`config.mk`:
```
export PLATFORM = asap7
export DESIGN_NAME = imm_decode_stage
export DESIGN_NICKNAME = d
export VERILOG_FILES = /design/src/rtl/imm_decode_stage.sv
export SDC_FILE = /design/constraint.sdc
export NUM_CORES = 1
export LEC_CHECK = 0
export BUFFER_PORTS_ARGS = -buffer_cell BUFx3_ASAP7_75t_R
export CAP_MARGIN = 25
export CORE_AREA = 1.2 1.2 22.2 22.4
export CORNER = WC
export CTS_CLUSTER_DIAMETER = 5
export DETAILED_ROUTE_END_ITERATION = 8
export DIE_AREA = 0 0 23.4 23.6
export PLACE_DENSITY = 0.79
export RECOVER_POWER = 100
export SLEW_MARGIN = 20
export SYNTH_ARGS = -nofsm -noshare
export SYNTH_HDL_FRONTEND = slang
export SYNTH_SLANG_ARGS = --single-unit
```
`constraint.sdc`:
```
# times in ps, capacitances in fF
create_clock -name clk -period 1130 [get_ports clk]
set_input_delay 113 -clock clk [delete_from_list [all_inputs] [get_ports clk]]
set_output_delay 113 -clock clk [all_outputs]
set_load 2 [all_outputs]
```
`src/rtl/imm_decode_stage.sv`:
```
// Immediate-decode pipeline stage: extends the instruction immediate to XLEN and precomputes pc+imm,
// behind a valid/ready handshake with a main output register and a one-entry skid register.
module imm_decode_stage #(
  parameter int unsigned XLEN = 32,
  parameter int unsigned PC_W = XLEN
) (
  input  logic            clk,
  input  logic            rst_n,
  input  logic            flush,
  input  logic            in_valid,
  output logic            in_ready,
  input  logic [31:0]     in_instr,
  input  logic [PC_W-1:0] in_pc,
  input  logic [2:0]      in_imm_src,
  output logic            out_valid,
  input  logic            out_ready,
  output logic [31:0]     out_instr,
  output logic [PC_W-1:0] out_pc,
  output logic [XLEN-1:0] out_imm,
  output logic [PC_W-1:0] out_target,
  output logic            out_illegal
);

  typedef struct packed {
    logic [31:0]     instr;
    logic [PC_W-1:0] pc;
    logic [XLEN-1:0] imm;
    logic [PC_W-1:0] target;
    logic            illegal;
  } entry_t;

  logic [XLEN-1:0] imm_ext;
  logic            illegal;
  entry_t          in_entry;
  entry_t          main_q, skid_q;
  logic            main_valid_q, main_valid_d;
  logic            skid_valid_q, skid_valid_d;
  logic            main_load_in, main_load_skid, skid_load;
  logic            accept, out_fire;

  // Sized casts of signed operands sign-extend; unsigned operands zero-extend.
  always_comb begin
    imm_ext = '0;
    illegal = 1'b0;
    case (in_imm_src)
      3'b000: imm_ext = XLEN'($signed(in_instr[31:20]));
      3'b001: imm_ext = XLEN'($signed({in_instr[31:25], in_instr[11:7]}));
      3'b010: imm_ext = XLEN'($signed({in_instr[31], in_instr[7], in_instr[30:25],
                                        in_instr[11:8], 1'b0}));
      3'b011: imm_ext = XLEN'($signed({in_instr[31], in_instr[19:12], in_instr[20],
                                        in_instr[30:21], 1'b0}));
      3'b100: imm_ext = XLEN'($signed({in_instr[31:12], 12'b0}));
      3'b101: imm_ext = XLEN'(in_instr[19:15]);
      3'b110: imm_ext = (XLEN == 64) ? XLEN'(in_instr[25:20]) : XLEN'(in_instr[24:20]);
      default: begin
        imm_ext = '0;
        illegal = 1'b1;
      end
    endcase
  end

  always_comb begin
    in_entry.instr   = in_instr;
    in_entry.pc      = in_pc;
    in_entry.imm     = imm_ext;
    in_entry.target  = in_pc + PC_W'($signed(imm_ext));
    in_entry.illegal = illegal;
  end

  assign in_ready = ~skid_valid_q;
  assign accept   = in_valid & in_ready;
  assign out_fire = main_valid_q & out_ready;

  always_comb begin
    main_valid_d   = main_valid_q;
    skid_valid_d   = skid_valid_q;
    main_load_in   = 1'b0;
    main_load_skid = 1'b0;
    skid_load      = 1'b0;
    if (flush) begin
      main_valid_d = 1'b0;
      skid_valid_d = 1'b0;
    end else if (!main_valid_q || out_fire) begin
      // Main slot is free this edge; the skid entry is older than any new input.
      if (skid_valid_q) begin
        main_load_skid = 1'b1;
        main_valid_d   = 1'b1;
        skid_valid_d   = 1'b0;
      end else begin
        main_load_in = accept;
        main_valid_d = accept;
      end
    end else if (accept) begin
      skid_load    = 1'b1;
      skid_valid_d = 1'b1;
    end
  end

  always_ff @(posedge clk or negedge rst_n) begin
    if (!rst_n) begin
      main_valid_q <= 1'b0;
      skid_valid_q <= 1'b0;
    end else begin
      main_valid_q <= main_valid_d;
      skid_valid_q <= skid_valid_d;
    end
  end

  always_ff @(posedge clk or negedge rst_n) begin
    if (!rst_n) begin
      main_q <= '0;
    end else if (main_load_skid) begin
      main_q <= skid_q;
    end else if (main_load_in) begin
      main_q <= in_entry;
    end
  end

  always_ff @(posedge clk or negedge rst_n) begin
    if (!rst_n) begin
      skid_q <= '0;
    end else if (skid_load) begin
      skid_q <= in_entry;
    end
  end

  assign out_valid   = main_valid_q;
  assign out_instr   = main_q.instr;
  assign out_pc      = main_q.pc;
  assign out_imm     = main_q.imm;
  assign out_target  = main_q.target;
  assign out_illegal = main_q.illegal;

endmodule

```
======== After elaboration in Yosys (flattened, before gate mapping) ========
Index checks and enable logic that the tools add are counted.
storage, ports and cells
  ROM bits ................................ 0
  RAM bits ................................ 0
  memories kept ........................... 0
  register bits after elaboration ......... 260
  latch bits .............................. 0
cells by class
  equal/unequal tests ..................... 6
  bitwise logic cells ..................... 3
  shifts and indexed selects .............. 0
  div/mod/pow operators ................... 0
  mux-type cells .......................... 19
  add/sub/neg operators ................... 1
  reductions and logical operators ........ 7
  order comparisons ....................... 0
  multiply operators ...................... 0
operators by type and width
  kind                number
  $mux 129            2
  $pmux 32 s7         1
  $add 32x32->32      1
  $mux 1              16
  $eq 3x3->1 const B  3
  $reduce_or 7->1     1
  $eq 3x2->1 const B  2
  $reduce_bool 2->1   2
  $eq 3x1->1 const B  1
  $logic_not 3->1     1
  $reduce_bool 3->1   1
  $and 1x1->1         2
  $logic_not 1->1     1
  $logic_or 1x1->1    1
  $not 1->1           1

======== Longest topological paths before layout ========
  depth in word-level cells ............... 7
  mapped depth ............................ 16
  depth with buffers taken out ............ 13

======== Least setup slack after synthesis ========
Ideal clock, no wire load.
  path type ............................... input to register
  start ................................... input port in_imm_src[2]
  end ..................................... register skid_q[27] in the netlist's numbering
  path slack .............................. 343.0 ps
  data required time ...................... 1,095.2 ps
  stages on the path ...................... 16
  library setup time ...................... 34.8 ps
  arrival ................................. 752.3 ps
  path buffers ............................ 4
  cell sequence ........................... INVx2 > BUFx3 > BUFx3 > BUFx3 > BUFx2 > OA21x2 > NOR2x1 > INVx1 > FAx1 > AOI22x1 > AO31x2 > AO221x1 > AND2x2 > AO221x1 > XOR2x2 > AO21x1
on the way
  longest elaborated chain between the ends .. 3
  elaborated cells on any way between the ends .. 9
RTL lines
  item                                      line  text
  start: declaration                        14    input logic [2:0] in_imm_src,
  $eq 3x3->1, or another cell as far along  45    case (in_imm_src)
  $pmux 32 s7 *                             45
  via imm_ext[1]                            32    logic [XLEN-1:0] imm_ext;
  $add 32x32->32 *                          66    in_entry.target = in_pc + PC_W'($signed(imm_ext));
  end signal: assignment                    123   skid_q <= in_entry;
  end: declaration                          35    entry_t main_q, skid_q;
The timed path passes the listed nets; every way through them passes the cells marked *.
A chain may end at the register's enable or synchronous reset.

======== Worst setup path in the final report ========
  start ................................... input port in_imm_src[2]
  end ..................................... register skid_q[27] in the netlist's numbering
on the way
  longest elaborated chain between the ends .. 3
  elaborated cells on any way between the ends .. 9
RTL lines
  item                                      line
  $eq 3x3->1, or another cell as far along  45
  $pmux 32 s7 *                             45
  $add 32x32->32 *                          66
Mark *: on every way between the ends. The rest lies on a longest branch, timed or not.

==> summary.md <==
| Metric | Value |
|---|---|
| First-pass DRT Iterations | 6 |
| Crit Path Category | input pin to flop |
| Seq/Total Area, Yosys | 0.426 |
| Core ar. | 436 sq um |
| Synth Warn # | 1 |
| DRT antenna net count | 0 |
| WP buf/inv | 2 |
| Synth unique cells | 44 |
| Synthesis-to-layout area growth | 17.5% |
| Inserted Diodes | 0 |
| Area after DPL | roughly 260 sq um |
| Min Hold Slack | roughly 15 ps |
| CP peak stage delay | approximately 180 ps |
| Register bit total from synthesis | between 200 and 300 |
| Max VDD drop | between 0.001 and 0.0015 V |
| # IOs | roughly 200 |
| Post-Synthesis Cells | 1640 |
| Final Hold Viols | 0 |
| Dpl hpwl | about 4.3 mm |
| Post-synth ARST share | 1.00 |
| Clock slew seen by the registers of the worst setup and hold paths | 21 ps |
| Pwr Total | roughly 720 uW |
| Post-Route WL | 5.89 mm |
| Reg-to-reg startpoint | out_valid |
| Die area | between 500 and 600 sq um |
| Final nets | 2183 |
| Port Buf Inserts | around 200 |
| Die height | around 24 um |
| Slew Viols, Final | 394 |
| Worst EP arrival | 996 ps |
| GRT Resource Usage Total | 0.124 |
| Via count | 18100 |
| Cell Rows | 77 |
| Slowest-stage cell, CP | INVx1 |
| Detail-routed net length per standard cell | 2.57 um |
| CP startpoint | in_imm_src[2] |
| RSZ-0062 raised after global routing | false |
| Drc violations | 0 |
| First-pass GRT wire length | slightly below 9 mm |
| TritonCTS clock tree | built |
| Placer Congestion | approximately 0.63 |
| Setup Fix Bufs, Post-CTS | 0 |
| H-tree depth | 2 |
| Cell mode on critical path | AO221x1 |
| Die Span X | between 20 and 25 um |
| Post-layout min period | 887 ps |
| Power Density | about 2700 nW/um^2 |
| Iter 0 DRT Violations | between 500 and 600 |
| Final Non-Filler Cells | ~2300 |
| CP startpoint kind | input pin |
| Fmax achieved | roughly 1.1 GHz |
| Num CTS Buffers | 40 |
| Most frequent cells in the layout | DFFASRHQNx1, TIEHIx1, BUFx2, AO21x1, INVx1 |
| Path type of the worst min-delay path | input pin to flop |
| Syn Area/Cell | ~0.14 sq um |
| Failing checks | slew limit |
| CTS Root Cell | BUFx4 |
| Drt via density | roughly 7.9 |
| Remaining Overflow, GRT | 0 |
| Post-Layout Inst Area | around 270 sq um |
| Setup_tns | 0 ps |
| Clk_skew | roughly 11 ps |
| Tcrit/Tclk final | 0.785 |
| Synthesized area | around 230 sq um |
| Worst Tran Pin Value | 646 ps |
| Share of cells above drive strength 1 | 0.320 |
| Relative slew margins | -1.02 |
| Setup ws final | 243 ps |
| Worst endpoint required time | approximately 1200 ps |
| Ys flop type | DFFASRHQNx1 |
| Leakage | roughly 2600 nW |
| Min-delay src | in_pc[8] |
| Starting Density | 0.531 |
| Largest net degree at the start of global routing | a little over 90 |
| Crit-path max FO | 39 |
| Clock latency on the worst-skew pair | ~150 ps |
| Dpl ws | 229 ps |
| Vias in the first global route | around 16000 |
| Crit. End Element | flop |
| Status | complete, but fails checks |
| Final setup fails | 0 |
| Placed cells | between 2000 and 2500 |
| CTS Buffer Depth | 3 |
| Critical Path, Cell by Cell | BUFx2 > INVx1 > AND3x1 > OR4x1 > XNOR2x1 > AO32x1 > AO221x1 > AO221x1 > AO221x1 > XOR2x2 > AO21x1 |
| Top delay family on crit path | buffers and inverters |
| Clock sink total | 260 |
| Core Util, Final | 0.624 |
| Max cap viols | 0 |
## Yosys cell counts (9+ instances only)
master       count  area share
OR3x1           24      0.0091
DFFASRHQNx1    260        0.43
MAJx2           27       0.015
NOR3x1           9      0.0062
AO21x1         181       0.068
OR2x2           15      0.0057
AOI21x1         33       0.017
XOR2x2          12      0.0083
AND4x1          32       0.014
OR4x1           22      0.0097
OA211x2         68       0.034
NOR2x1          99       0.037
XNOR2x2         44       0.030
BUFx3           19      0.0072
NAND2x1        103       0.039
OA21x2          48       0.021
AND2x2          95       0.036
BUFx2          101       0.032
AO221x1         75       0.047
AO32x1          15      0.0076
OAI21x1         68       0.034
INVx1          178       0.034
AND3x1          56       0.021
## final cells by class
cell class	instances	area, sq um
fill	2254	164
multi-input combinational	1076	116
sequential	260	98.6
timing repair buffer	291	23.4
tie	260	11.4
clock buffer	58	9.45
inverter	181	7.95
tap	154	4.49
clock inverter	9	1.11
## worst register-to-register path: stages (launching register included)
cell and delay, ps:
DFFASRHQNx1 104, NOR2x1 52, AND4x1 133, BUFx2 161, BUFx2 202, NOR2x1 73
AO21x1 42
## metal layers
| metal | global-route usage | routed length, um | up-vias |
|---|---|---|---|
| M1 | - | - | 6351 |
| M2 | 0.293 | 1940 | 9885 |
| M3 | 0.240 | 2810 | 1705 |
| M4 | 0.0485 | 929 | 203 |
| M5 | 0.0294 | 207 | 2 |
| M6 | 0 | 3 | 0 |
| M7 | 0 | 0 | - |
## flip-flops by register name (all words and copies together) (netlist names)
name / count
out_illegal: 1
out_imm: 32
out_instr: 32
out_pc: 32
out_target: 32
out_valid: 1
skid_q: 129
skid_valid_q: 1
## path summary, 6_finish.rpt
path	endpoint	slack, ps	depth (start not counted)
max in group asynchronous	out_target[30]	462	6
min in group asynchronous	out_instr[2]	169	3
min reg2reg	out_target[0]	81	1
max reg2reg	skid_q[128]	347	6
min	skid_q[73]	15	2
max	skid_q[27]	243	11
## power breakdown
| part | internal (mW) | switching, mW |
|---|---|---|
| logic | 0.108 | 0.111 |
| clock network | 0.129 | 0.0859 |
| registers | 0.255 | 0.0334 |
## kinds of logic after synthesis
group / after synthesis / synth area share
XOR/XNOR: 64 / 0.0449
adder cells (fa/ha/maj): 28 / 0.0162
AND/OR/NAND/NOR: 466 / 0.185
flip-flops: 260 / 0.426
buffers and inverters: 303 / 0.0747
other: 1 / 0.000189
AO/OA/AOI/OAI: 518 / 0.253
## what timing repair did
action / in CTS / in global routing
resized for setup: 0 / 0
hold buffers: 42 / 18
hold endpoints to repair: 129 / 29
No activity file was read; power rests on OpenSTA's default activity.
